[src/rtl/iob_uart_csr_manager.sv]
`default_nettype none
// ============================================================================
// Module   : iob_uart_csr_manager
// Brief    : IOb bus manager for an iob_uart CSR port. Soft-resets and
//            configures the UART, then polls status and moves bytes between
//            valid/ready streams and the TXDATA/RXDATA registers.
// Revision : 1.0 - initial release
// ============================================================================
module iob_uart_csr_manager #(
  parameter int FREQ    = 100000000,
  parameter int BAUD    = 3000000,
  parameter int DIV_VAL = FREQ / BAUD
) (
  input  logic        clk_i,
  input  logic        cke_i,
  input  logic        arst_i,
  input  logic        tx_valid_i,
  input  logic [7:0]  tx_data_i,
  output logic        tx_ready_o,
  output logic        rx_valid_o,
  output logic [7:0]  rx_data_o,
  input  logic        rx_ready_i,
  output logic        init_done_o,
  output logic        iob_valid_o,
  output logic [2:0]  iob_addr_o,
  output logic [31:0] iob_wdata_o,
  output logic [3:0]  iob_wstrb_o,
  input  logic        iob_rvalid_i,
  input  logic [31:0] iob_rdata_i,
  input  logic        iob_ready_i
);

  localparam logic [2:0]  C_ADDR_CTRL = 3'd0;
  localparam logic [2:0]  C_ADDR_DATA = 3'd4;
  localparam logic [15:0] C_DIV       = 16'(DIV_VAL);

  typedef enum logic [3:0] {
    S_RST_SET = 4'd0,
    S_RST_CLR = 4'd1,
    S_SET_DIV = 4'd2,
    S_SET_EN  = 4'd3,
    S_IDLE    = 4'd4,
    S_POLL    = 4'd5,
    S_POLL_RV = 4'd6,
    S_TX_WR   = 4'd7,
    S_RX_RD   = 4'd8,
    S_RX_RV   = 4'd9
  } state_t;

  state_t      state_q, state_d;
  logic        valid_q, valid_d;
  logic [2:0]  addr_q, addr_d;
  logic [31:0] wdata_q, wdata_d;
  logic [3:0]  wstrb_q, wstrb_d;
  logic [7:0]  tx_byte_q, tx_byte_d;
  logic        rx_valid_q, rx_valid_d;
  logic [7:0]  rx_data_q, rx_data_d;
  logic        init_done_q, init_done_d;

  // Request descriptor for the current state, consumed by the common issue logic
  logic        w_req_en;
  logic [2:0]  w_req_addr;
  logic [3:0]  w_req_wstrb;
  logic [31:0] w_req_wdata;
  state_t      w_req_next;

  // Only the low byte of read data carries status or RX data
  logic        w_unused_rdata;
  assign w_unused_rdata = ^iob_rdata_i[31:8];

  // Next-state, request issue and stream-side bookkeeping
  always_comb begin
    state_d     = state_q;
    valid_d     = valid_q;
    addr_d      = addr_q;
    wdata_d     = wdata_q;
    wstrb_d     = wstrb_q;
    tx_byte_d   = tx_byte_q;
    rx_valid_d  = rx_valid_q;
    rx_data_d   = rx_data_q;
    init_done_d = init_done_q;
    w_req_en    = 1'b0;
    w_req_addr  = C_ADDR_CTRL;
    w_req_wstrb = 4'b0000;
    w_req_wdata = 32'h0;
    w_req_next  = state_q;

    // Consumer handshake frees the RX holding register
    if (rx_valid_q && rx_ready_i) begin
      rx_valid_d = 1'b0;
    end

    case (state_q)
      S_RST_SET: begin
        w_req_en    = 1'b1;
        w_req_wstrb = 4'b0001;
        w_req_wdata = 32'h1;
        w_req_next  = S_RST_CLR;
      end
      S_RST_CLR: begin
        w_req_en    = 1'b1;
        w_req_wstrb = 4'b0001;
        w_req_next  = S_SET_DIV;
      end
      S_SET_DIV: begin
        w_req_en    = 1'b1;
        w_req_wstrb = 4'b1100;
        w_req_wdata = {C_DIV, 16'h0};
        w_req_next  = S_SET_EN;
      end
      S_SET_EN: begin
        w_req_en    = 1'b1;
        w_req_addr  = C_ADDR_DATA;
        w_req_wstrb = 4'b0110;
        w_req_wdata = 32'h0001_0100;
        w_req_next  = S_IDLE;
      end
      S_IDLE: begin
        // Poll only when there is work: a byte to send or room for one
        if (tx_valid_i || !rx_valid_q) begin
          state_d = S_POLL;
        end
      end
      S_POLL: begin
        w_req_en   = 1'b1;
        w_req_next = S_POLL_RV;
      end
      S_POLL_RV: begin
        if (iob_rvalid_i) begin
          if (iob_rdata_i[0] && tx_valid_i) begin
            // Latch the byte so the write completes even if upstream drops valid
            tx_byte_d = tx_data_i;
            state_d   = S_TX_WR;
          end else if (iob_rdata_i[1] && !rx_valid_q) begin
            state_d = S_RX_RD;
          end else begin
            state_d = S_IDLE;
          end
        end
      end
      S_TX_WR: begin
        w_req_en    = 1'b1;
        w_req_addr  = C_ADDR_DATA;
        w_req_wstrb = 4'b0001;
        w_req_wdata = {24'h0, tx_byte_q};
        w_req_next  = S_IDLE;
      end
      S_RX_RD: begin
        w_req_en   = 1'b1;
        w_req_addr = C_ADDR_DATA;
        w_req_next = S_RX_RV;
      end
      S_RX_RV: begin
        if (iob_rvalid_i) begin
          rx_data_d  = iob_rdata_i[7:0];
          rx_valid_d = 1'b1;
          state_d    = S_IDLE;
        end
      end
      default: begin
        state_d = S_RST_SET;
      end
    endcase

    // Common issue: raise valid with the request, hold it until accepted,
    // then drop valid and advance.
    if (w_req_en) begin
      if (!valid_q) begin
        valid_d = 1'b1;
        addr_d  = w_req_addr;
        wstrb_d = w_req_wstrb;
        wdata_d = w_req_wdata;
      end else if (iob_ready_i) begin
        valid_d = 1'b0;
        state_d = w_req_next;
        if (state_q == S_SET_EN) begin
          init_done_d = 1'b1;
        end
      end
    end
  end

  // State and output registers; cke_i freezes everything, reset wins
  always_ff @(posedge clk_i) begin
    if (arst_i) begin
      state_q     <= S_RST_SET;
      valid_q     <= 1'b0;
      addr_q      <= 3'd0;
      wdata_q     <= 32'h0;
      wstrb_q     <= 4'b0000;
      tx_byte_q   <= 8'h0;
      rx_valid_q  <= 1'b0;
      rx_data_q   <= 8'h0;
      init_done_q <= 1'b0;
    end else if (cke_i) begin
      state_q     <= state_d;
      valid_q     <= valid_d;
      addr_q      <= addr_d;
      wdata_q     <= wdata_d;
      wstrb_q     <= wstrb_d;
      tx_byte_q   <= tx_byte_d;
      rx_valid_q  <= rx_valid_d;
      rx_data_q   <= rx_data_d;
      init_done_q <= init_done_d;
    end
  end

  // Upstream sees acceptance in the cycle the TXDATA write handshakes
  assign tx_ready_o  = (state_q == S_TX_WR) && valid_q && iob_ready_i && cke_i;
  assign rx_valid_o  = rx_valid_q;
  assign rx_data_o   = rx_data_q;
  assign init_done_o = init_done_q;
  assign iob_valid_o = valid_q;
  assign iob_addr_o  = addr_q;
  assign iob_wdata_o = wdata_q;
  assign iob_wstrb_o = wstrb_q;

endmodule
`default_nettype wire

[config.mk]
export PLATFORM = ihp-sg13g2
export DESIGN_NAME = iob_uart_csr_manager
export DESIGN_NICKNAME = d
export VERILOG_FILES = /design/src/rtl/iob_uart_csr_manager.sv
export SDC_FILE = /design/constraint.sdc
export NUM_CORES = 1
export LEC_CHECK = 0
export BUFFER_PORTS_ARGS = -buffer_cell sg13g2_buf_2
export CAP_MARGIN = 30
export CORE_MARGIN = 22
export CORE_UTILIZATION = 52
export DETAILED_ROUTE_END_ITERATION = 16
export PLACE_DENSITY = 0.87
export REMOVE_ABC_BUFFERS = 1
export SETUP_SLACK_MARGIN = 0.4
export SYNTH_ARGS = -nofsm -noshare
export SYNTH_HDL_FRONTEND = slang
export SYNTH_SLANG_ARGS = --single-unit
[constraint.sdc]
create_clock -name clk_i -period 3.7 [get_ports clk_i]
set_clock_uncertainty 0.2 [all_clocks]
set_input_delay 0 -clock clk_i [delete_from_list [all_inputs] [get_ports clk_i]]
set_output_delay 0 -clock clk_i [all_outputs]
set_load 0.05 [all_outputs]
==> results.tsv, run 1 <==
metric	value	unit
status	completed	
Worst setup EP type	register	
CTS sink count	36	
Avg WL per Cell	23.54	um
Crit Path Class	register to register	
vias in the first global route	1788	
Cells after Synth	215	
area of the core	6477	sq um
Final nets	387	
DR vias	1748	
clk root buf	buf_4	
peak supply drop	1.459	mV
HPWL after detailed placement	6155	um
Post-Route Setup TNS	0	ns
global-route usage over all layers	7.062	%
1st-iter DRT viols	130	
DR pass1 iterations	4	
H-tree Lvls	3	
Tot Pwr	0.0008142	W
CTS Buf Count	9	
r2r endpoint	state_q[0]	
DIE WIDTH	125.9	um
CP Launch Type	register	
unrepaired setup endpoints after global routing	false	
worst hold stages	2	
R2R cell count	8	
Slew Viols, Final	0	
internal reg-to-reg setup slack	1.05	ns
P_leak	129.9	nW
Critical Path AT	2.55	ns
Max Clk Rate	0.3780	GHz
clock-pin slew on the worst setup and hold paths	0.04	ns
post-route ant nets	0	
Fin. Hold Viols	0	
pwr/cell area	168.6	nW/um^2
Finished Layout Cells	342	
via/cell ratio	5.111	
Register Area	1764	sq um
max_slew headroom	78.97	%
drt total wl	8051	um
Period minus WS final	2.645	ns
Clock Path Buffers	2	
Cell variety after synth	25	
DRC	0	
most frequent cells in the layout	buf_2 (50), dfrbpq_1 (36), tiehi (36)	
io pins	98	
PortBufs	50	
insertion delay to the later sink of the worst-skew pair	0.22	ns
initial antenna violation count	0	
ant diodes	0	
Hold WS	0.09539	ns
Final Setup Violations	0	
CP endpoint	state_q[0]	
Rows	21	
tapcells inserted	0	
Worst Path Max Fanout	8	
cell area after synthesis	3489	sq um
starting density of the core	53.87	%
most common cell after layout, fill and taps aside	buf_2	
share of the clock period used by the worst path	71.50	%
CTS tree	built	
CP required	3.60	ns
die footprint	15850	sq um
gr ovfl total	0	
ratio of cells with drive above 1 in the final layout	17.84	%
Inst Count DP	299	
pin count of the biggest net entering global routing	9	
synthesis-to-finish area growth	38.38	%
Hold WC Path Type	register to register	
placer's final routability congestion estimate	0.5263	
max-fanout violation count	0	
first-pass GRT wire length	12130	um
multi-input logic area	1406	sq um
crit path from	state_q[0]	
max-capacitance violation count	0	
register bit total from synthesis	36	
Fill cells	311	
Syn Area/Cell	16.23	sq um
die height	125.9	um
Ys Warns	1	
Least-Margin Pin Slew	0.5273	ns
Seq/Total Area, Yosys	50.55	%
launch point of the worst reg-to-reg path	state_q[0]	
worst max-delay path: stages (launching register included):
cell,delay (ns)
dfrbpq_1,0.24
nand3b_1,0.18
dlygate4sd3_1,0.43
nor3_1,0.08
dlygate4sd3_1,0.39
a221oi_1,0.04
dlygate4sd3_1,0.42
a221oi_1,0.15
dlygate4sd3_1,0.41
routing by layer:
metal	routed length (um)	global-route usage (%)	up-vias
Metal1	-	-	929
Metal2	4563	18.90	787
Metal5	0	0	-
Metal4	153	0	0
Metal3	3333	10.43	32
per-stage QoR:
stage	util [%]	area [sq um]	setup slack, ns
floorplan	-	3631	2.220
global placement	64.62	4186	2.126
detailed placement	64.62	4186	2.121
CTS	74.54	4828	1.133
global route	74.54	4828	0.9540
finish	74.54	4828	1.055
worst min-delay path by stage:
stage / from / to / slack, ns
3_3_place_gp: cke_i / state_q[2] / 0.01
2_1_floorplan: arst_i / iob_wdata_o[0] / -0.15
3_5_place_dp: cke_i / state_q[2] / 0.02
4_1_cts: iob_wdata_o[2] / iob_wdata_o[2] / 0.1
5_1_grt: iob_wdata_o[2] / iob_wdata_o[2] / 0.11
6_report: iob_wdata_o[6] / iob_wdata_o[6] / 0.1
cell type report:
| cell class | instances | share of cell area, % |
|---|---|---|
| clock buffer | 9 | 2.706 |
| clock inverter | 4 | 0.4510 |
| inverter | 6 | 0.6764 |
| tie | 59 | 8.869 |
| multi-input combinational | 134 | 29.12 |
| sequential | 36 | 36.53 |
| timing repair buffer | 94 | 21.65 |
cells by family (layout without fill, tap and decap cells):
| kind of cell | Yosys count | in the layout | share of synthesized area [%] |
|---|---|---|---|
| AOI/OAI and AO/OA | 30 | 30 | 8.890 |
| and+or+nand+nor | 87 | 87 | 22.57 |
| buffers and inverters | 43 | 113 | 8.737 |
| muxes | 17 | 17 | 8.841 |
| other | 2 | 59 | 0.4160 |
| DFF | 36 | 36 | 50.55 |
registers in the layout (all words and copies together), names as in the netlist:
| register | flops |
|---|---|
| rx_valid_o | 1 |
| iob_wdata_o | 9 |
| init_done_o | 1 |
| iob_wstrb_o | 3 |
| rx_data_o | 8 |
| state_q | 4 |
| iob_valid_o | 1 |
| iob_addr_o | 1 |
| tx_byte_q | 8 |
power by group:
group	total [W]	switching (W)	internal, W
sequential	0.000536	0.00000359	0.000533
combinational	0.0000967	0.0000621	0.0000345
clock	0.000181	0.0000889	0.0000922
total	0.000814	0.000155	0.000659
synthesized netlist by cell type:
library cell / count / share of area, %
and2_1: 21 / 5.5
inv_1: 6 / 0.94
nand2b_2: 1 / 0.42
nor2b_1: 7 / 1.8
buf_2: 2 / 0.52
buf_1: 35 / 7.3
nand2b_1: 3 / 0.78
and3_1: 3 / 1.1
nand3_1: 11 / 2.9
nand4_1: 6 / 1.9
a21o_1: 2 / 0.73
nor3_1: 4 / 1.0
nor4_2: 1 / 0.62
a221oi_1: 5 / 2.1
dfrbpq_1: 36 / 51
nor2_1: 7 / 1.5
or2_1: 1 / 0.26
a21oi_1: 17 / 4.4
o21ai_1: 4 / 1.0
mux2_1: 17 / 8.8
tielo: 1 / 0.21
a22oi_1: 2 / 0.62
tiehi: 1 / 0.21
nand3b_1: 2 / 0.73
nand2_1: 20 / 4.2
repair_timing:
action,in CTS,in global routing
endpoints found under the hold margin,27,0
hold buffers,30,0
gates resized for setup,0,0
setup buffers,0,0
(Power assumes the default switching activity.)
==> inputs of run 2 (changes only) <==
- CORE_UTILIZATION: 52 -> 43
- PLACE_DENSITY: 0.87 -> 0.77
- clock period: 3.7 -> 2.4 ns (I/O delays scaled with it)
==> run 2 against run 1 <==
Net effect:
- largest power group unchanged
- fmax increased by 39%
- global-route usage decreased by 1.0 points
- largest cell class unchanged
- critical endpoint is now state_q[3]
- sequential power increased by 54%
- clock power increased by 58%
==> results.tsv, run 2 (synthesized netlist as in run 1, its figures left out) <==
metric	value	unit	change
ordered list of cells on the worst path	buf_4 -> buf_2 -> nand4_1 -> and2_1 -> dlygate4sd3_1 -> a221oi_1 -> dlygate4sd3_1		
CP delay by family, top	buffers and inverters		
max-capacitance violation count	0		unchanged
via/cell ratio	4.962		-2.9%
Net Sw Power	0.0002441	W	+58%
Inst Count DP	299		unchanged
first-pass GRT wire length	11540	um	-4.9%
max reg flops	9		unchanged
clock-pin slew on the worst setup and hold paths	0.04	ns	about the same
Fin. Hold Viols	0		unchanged
vias in the first global route	1739		-2.7%
P_leak	212.5	nW	+64%
Max stage delay on crit path	0.41	ns	-0.02 ns
Crit Path Class	register to register		
CTS sink count	36		unchanged
Buf/Inv on CP	4		unchanged
Worst Path Max Fanout	7		-1
Slew Viols, Final	0		unchanged
HPWL after detailed placement	5794	um	-5.9%
DRT Metal2 WL	4116	um	-9.8%
combinational share of power	12.0	%	about the same
drt total wl	7616	um	-5.4%
Post-Route Setup TNS	0	ns	unchanged
die height	134.1	um	+6.5%
Finished Layout Cells	341		-0.29%
Max Clk Rate	0.5259	GHz	+39%
Final Setup Violations	0		unchanged
DRC	0		unchanged
worst hold stages	2		unchanged
peak supply drop	2.968	mV	+100%
most common cell after layout, fill and taps aside	buf_2		
Clock Path Buffers	2		unchanged
Hold WS	0.08712	ns	-0.008267 ns
Critical Path AT	1.82	ns	-0.73 ns
Rows	23		+9.5%
clk root buf	buf_4		
DR pass1 iterations	4		unchanged
initial antenna violation count	0		unchanged
area of the core	7804	sq um	+20%
max-fanout violation count	0		unchanged
gr ovfl total	0		unchanged
Least-Margin Pin Slew	0.5630	ns	+0.03569 ns
H-tree Lvls	3		unchanged
synthesis-to-finish area growth	38.12	%	
Worst Hold Launch	init_done_o		
io pins	98		unchanged
CP Launch Type	register		
placer's final routability congestion estimate	0.5056		-3.9%
DR vias	1692		-3.2%
status	completed		
die footprint	17980	sq um	+13%
unrepaired setup endpoints after global routing	false		
launch point of the worst reg-to-reg path	state_q[0]		
hold path endpoint	init_done_o		
Metal4 routed WL	297	um	+94%
starting density of the core	44.71	%	-9.2 points
tapcells inserted	0		unchanged
max_slew headroom	77.55	%	-1.4 points
post-route ant nets	0		unchanged
Period minus WS final	1.902	ns	-0.7438 ns
CTS Buf Count	9		unchanged
R2R cell count	7		-1
Final nets	386		-0.26%
insertion delay to the later sink of the worst-skew pair	0.23	ns	about the same
Hold WC Path Type	register to register		
most frequent cells in the layout	buf_2 (53), dfrbpq_1 (36), tiehi (36)		
1st-iter DRT viols	144		+11%
DR WL Metal3	3202	um	-3.9%
pwr/cell area	262.3	nW/um^2	+56%
Top cell by count, worst path	dlygate4sd3_1		
Avg WL per Cell	22.33	um	-5.1%
Seq pwr share	65.3	%	-0.6 points
global-route usage over all layers	6.031	%	-1.0 points
CP required	2.31	ns	-1.29 ns
CTS tree	built		
Clock power frac	22.6	%	+0.3 points
Cell Int Power	0.001020	W	+55%
pin count of the biggest net entering global routing	9		unchanged
PortBufs	50		unchanged
ant diodes	0		unchanged
Worst setup EP type	register		
slowest cell on the critical path	dlygate4sd3_1		
Sw Ratio	19.31	%	+0.32 points
ratio of cells with drive above 1 in the final layout	19.35	%	+1.5 points
DIE WIDTH	134.1	um	+6.5%
share of the clock period used by the worst path	79.23	%	+7.7 points
internal reg-to-reg setup slack	0.50	ns	-0.56 ns
r2r endpoint	state_q[3]		
[run 2: changes by cell type in the layout (fill, tap and decap cells not counted)]
cell / change
buf_1: -3
buf_2: +3
dlygate4sd3_1: -2
nor2_1: -1
nor2_2: +1
buf_4: +1
[run 2: metrics by stage]
step                      power (W)  cell area [sq um]  util [%]  setup WS [ns]
after global routing       0.001312               4819     61.75         0.4077
after global placement    0.0009530               4186     53.64         0.7833
after CTS                  0.001271               4795     61.45         0.4527
final                      0.001264               4819     61.75         0.4984
after detailed placement  0.0009545               4186     53.64         0.7677
after floorplan           0.0009171               3631         -         0.9196
[run 2: worst reg2reg max path, stage by stage (launching register included)]
cell and delay [ns]:
dfrbpq_1 0.21, buf_4 0.13, buf_2 0.12, nand4_1 0.09
and2_1 0.10, dlygate4sd3_1 0.40, a221oi_1 0.15, dlygate4sd3_1 0.41
[run 2: cell type report]
| cell class | count | area [sq um] |
|---|---|---|
| Fill cell | 423 | 2985 |
| Sequential cell | 36 | 1764 |
| Multi-Input combinational cell | 134 | 1410 |
| Timing Repair Buffer | 93 | 1032 |
| Tie cell | 59 | 428.2 |
| Clock buffer | 9 | 130.6 |
| Inverter | 6 | 32.66 |
| Clock inverter | 4 | 21.77 |
[run 2: repair_timing]
item / CTS / global route
setup buffers: 0 / 1
endpoints found under the hold margin: 36 / 0
hold buffers: 28 / 0
gates resized for setup: 0 / 6
endpoints found under the setup margin: 0 / 2
[run 2: worst max path at each step]
stage	from	endpoint	slack [ns]	depth (start not counted)
floorplan	state_q[1]	rx_data_o[0]	0.92	4
global placement	state_q[1]	rx_data_o[0]	0.78	6
detailed placement	state_q[1]	rx_data_o[7]	0.77	6
CTS	state_q[0]	state_q[3]	0.45	7
global route	state_q[1]	state_q[3]	0.41	7
finish	state_q[0]	state_q[3]	0.50	7
[run 2: power groups by stage]
stage / combinational, W / sequential, W / clock (W)
after global placement: 0.000118 / 0.000835 / 0
after floorplan: 0.0000689 / 0.000848 / 0
after CTS: 0.000147 / 0.000825 / 0.000299
final: 0.000152 / 0.000826 / 0.000286
after detailed placement: 0.000119 / 0.000835 / 0
after global routing: 0.000164 / 0.000825 / 0.000322
[run 2: metal layers]
layer	GRT usage (%)	vias up	share of wire, %
Metal1	-	924	-
Metal2	15.62	708	54
Metal3	8.990	60	42
Metal4	0.4242	0	3.9
Metal5	0	-	0
==> inputs of run 3 (changes only) <==
- CORE_UTILIZATION: 43 -> 48
- PLACE_DENSITY: 0.77 -> 0.81
- clock period: 2.4 -> 1.8 ns (I/O delays scaled with it)
==> run 3 against run 2 <==
Net effect:
- sequential share of layout area rose by 0.34 points
- final area fell by 0.83%
- power rose by 32%
- via count rose by 3.5%
- register-to-register slack barely moved
- hold slack improved by 0.00084 ns
- first-iteration DRC count fell by 22%
- flip-flop and latch count did not move
- clock power rose by 31%
- largest cell class unchanged
==> results.tsv, run 3 (synthesized netlist as in run 1, its figures left out) <==
metric	value	unit	change
Crit Path Class	register to output port		
Worst setup EP type	output port		
Metal4 routed WL	272	um	-8.4%
area of the core	7065	sq um	-9.5%
max_slew headroom	93.11	%	+16 points
Worst Path Max Fanout	8		+1
Hold WC Path Type	register to register		
Seq pwr share	65.8	%	+0.5 points
max reg flops	9		unchanged
starting density of the core	49.38	%	+4.7 points
DIE WIDTH	129.3	um	-3.6%
vias in the first global route	1732		-0.40%
Net Sw Power	0.0003197	W	+31%
CTS sink count	36		unchanged
Clock power frac	22.4	%	-0.2 points
DR pass1 iterations	4		unchanged
pin count of the biggest net entering global routing	9		unchanged
Clock Path Buffers	2		unchanged
synthesis-to-finish area growth	36.97	%	
post-route ant nets	0		unchanged
DRT Metal2 WL	4434	um	+7.7%
share of the clock period used by the worst path	73.85	%	
crit path from	state_q[2]		
Worst Hold Launch	init_done_o		
gr ovfl total	0		unchanged
initial antenna violation count	0		unchanged
Slew Viols, Final	0		unchanged
DR WL Metal3	3089	um	-3.5%
die height	129.3	um	-3.6%
ant diodes	0		unchanged
Tot Pwr	0.001674	W	+32%
max-fanout violation count	0		unchanged
PortBufs	50		unchanged
Max Clk Rate	0.7522	GHz	
first-pass GRT wire length	11860	um	+2.7%
Least-Margin Pin Slew	0.1728	ns	-0.3902 ns
placer's final routability congestion estimate	0.5287		+4.6%
via/cell ratio	5.150		+3.8%
HPWL after detailed placement	5790	um	about the same
most frequent cells in the layout	buf_2 (53), tiehi (36), dfrbpq_1 (35)		
unrepaired setup endpoints after global routing	false		
insertion delay to the later sink of the worst-skew pair	0.22	ns	about the same
ratio of cells with drive above 1 in the final layout	20.88	%	+1.5 points
drt total wl	7796	um	+2.4%
Fin. Hold Viols	0		unchanged
combinational share of power	11.8	%	-0.2 points
CP Launch Type	register		
peak supply drop	5.162	mV	+74%
Rows	22		-4.3%
Final nets	385		-0.26%
H-tree Lvls	3		unchanged
clock-pin slew on the worst setup and hold paths	0.04	ns	about the same
DRC	0		unchanged
Avg WL per Cell	22.93	um	+2.7%
tapcells inserted	0		unchanged
DR vias	1751		+3.5%
max-capacitance violation count	0		unchanged
io pins	98		unchanged
P_leak	171.2	nW	-19%
Critical Path AT	1.13	ns	-0.69 ns
pwr/cell area	350.3	nW/um^2	+34%
CTS Buf Count	9		unchanged
status	completed		
launch point of the worst reg-to-reg path	state_q[0]		
Sw Ratio	19.09	%	-0.21 points
1st-iter DRT viols	113		-22%
CP required	1.60	ns	-0.71 ns
clk root buf	buf_4		
die footprint	16710	sq um	-7.1%
Final Setup Violations	0		unchanged
Period minus WS final	1.329	ns	
global-route usage over all layers	6.630	%	+0.60 points
Post-Route Setup TNS	0	ns	unchanged
Cell Int Power	0.001354	W	+33%
most common cell after layout, fill and taps aside	buf_2		
CTS tree	built		
run 3: cell count changes in the layout (fill, tap and decap cells not counted), sizes merged:
| cell | delta |
|---|---|
| buf | +5 |
| dlygate4sd3 | -6 |
run 3: path summary, 6_finish.rpt:
check             cells past startpoint            to  slack (ns)
setup / recovery                      4    tx_ready_o        0.47
hold / removal                        2   init_done_o        0.09
setup reg to reg                      6  tx_byte_q[4]        0.49
hold reg to reg                       2   init_done_o        0.09
run 3: power groups by stage:
| stage | combinational [W] | clock [W] | sequential, W |
|---|---|---|---|
| 3_3_place_gp | 0.000156 | 0 | 0.00111 |
| 2_1_floorplan | 0.0000918 | 0 | 0.00113 |
| 4_1_cts | 0.000189 | 0.000385 | 0.00110 |
| 5_1_grt | 0.000212 | 0.000415 | 0.00110 |
| 3_5_place_dp | 0.000158 | 0 | 0.00111 |
| 6_report | 0.000197 | 0.000375 | 0.00110 |
run 3: layout make-up:
class                   instances  area [sq um]
repair buffers                 92         987.0
inverters                       6         32.66
tie cells                      59         428.2
clock buffers                   9         130.6
flip-flops and latches         36          1765
clock inverters                 4         21.77
multi-input cells             134          1413
fillers                       350          2286
run 3: what timing repair did:
action                     in CTS  in global routing
gates cloned                    0                  0
hold buffers                   22                  0
pin swaps                       2                  2
resized for setup               6                  7
setup endpoints to repair      28                 31
setup buffers                   2                  3
hold endpoints to repair       36                  0
run 3: per-stage QoR:
stage          cells  setup slack, ns  instance area, sq um  hold slack, ns  util, %
4_1_cts          337           0.4215                  4734         0.09222    67.00
3_3_place_gp     300           0.3295                  4193        -0.01359    59.35
6_report         340           0.4706                  4779         0.08796    67.64
2_1_floorplan    235           0.3196                  3631         -0.1473        -
5_1_grt          340           0.4010                  4779          0.1076    67.64
3_5_place_dp     300           0.2828                  4193        -0.01635    59.35
run 3: layer usage:
metal | vias up | share of wire [%] | global-route usage (%)
Metal1 | 923 | - | -
Metal2 | 773 | 57 | 18.64
Metal3 | 55 | 40 | 9.111
Metal4 | 0 | 3.5 | 0
Metal5 | - | 0 | 0
run 3: critical path: stages (launching register included):
cell and delay [ns]:
dfrbpq_1 0.26, buf_2 0.16, and3_2 0.23, and2_1 0.12, buf_2 0.14
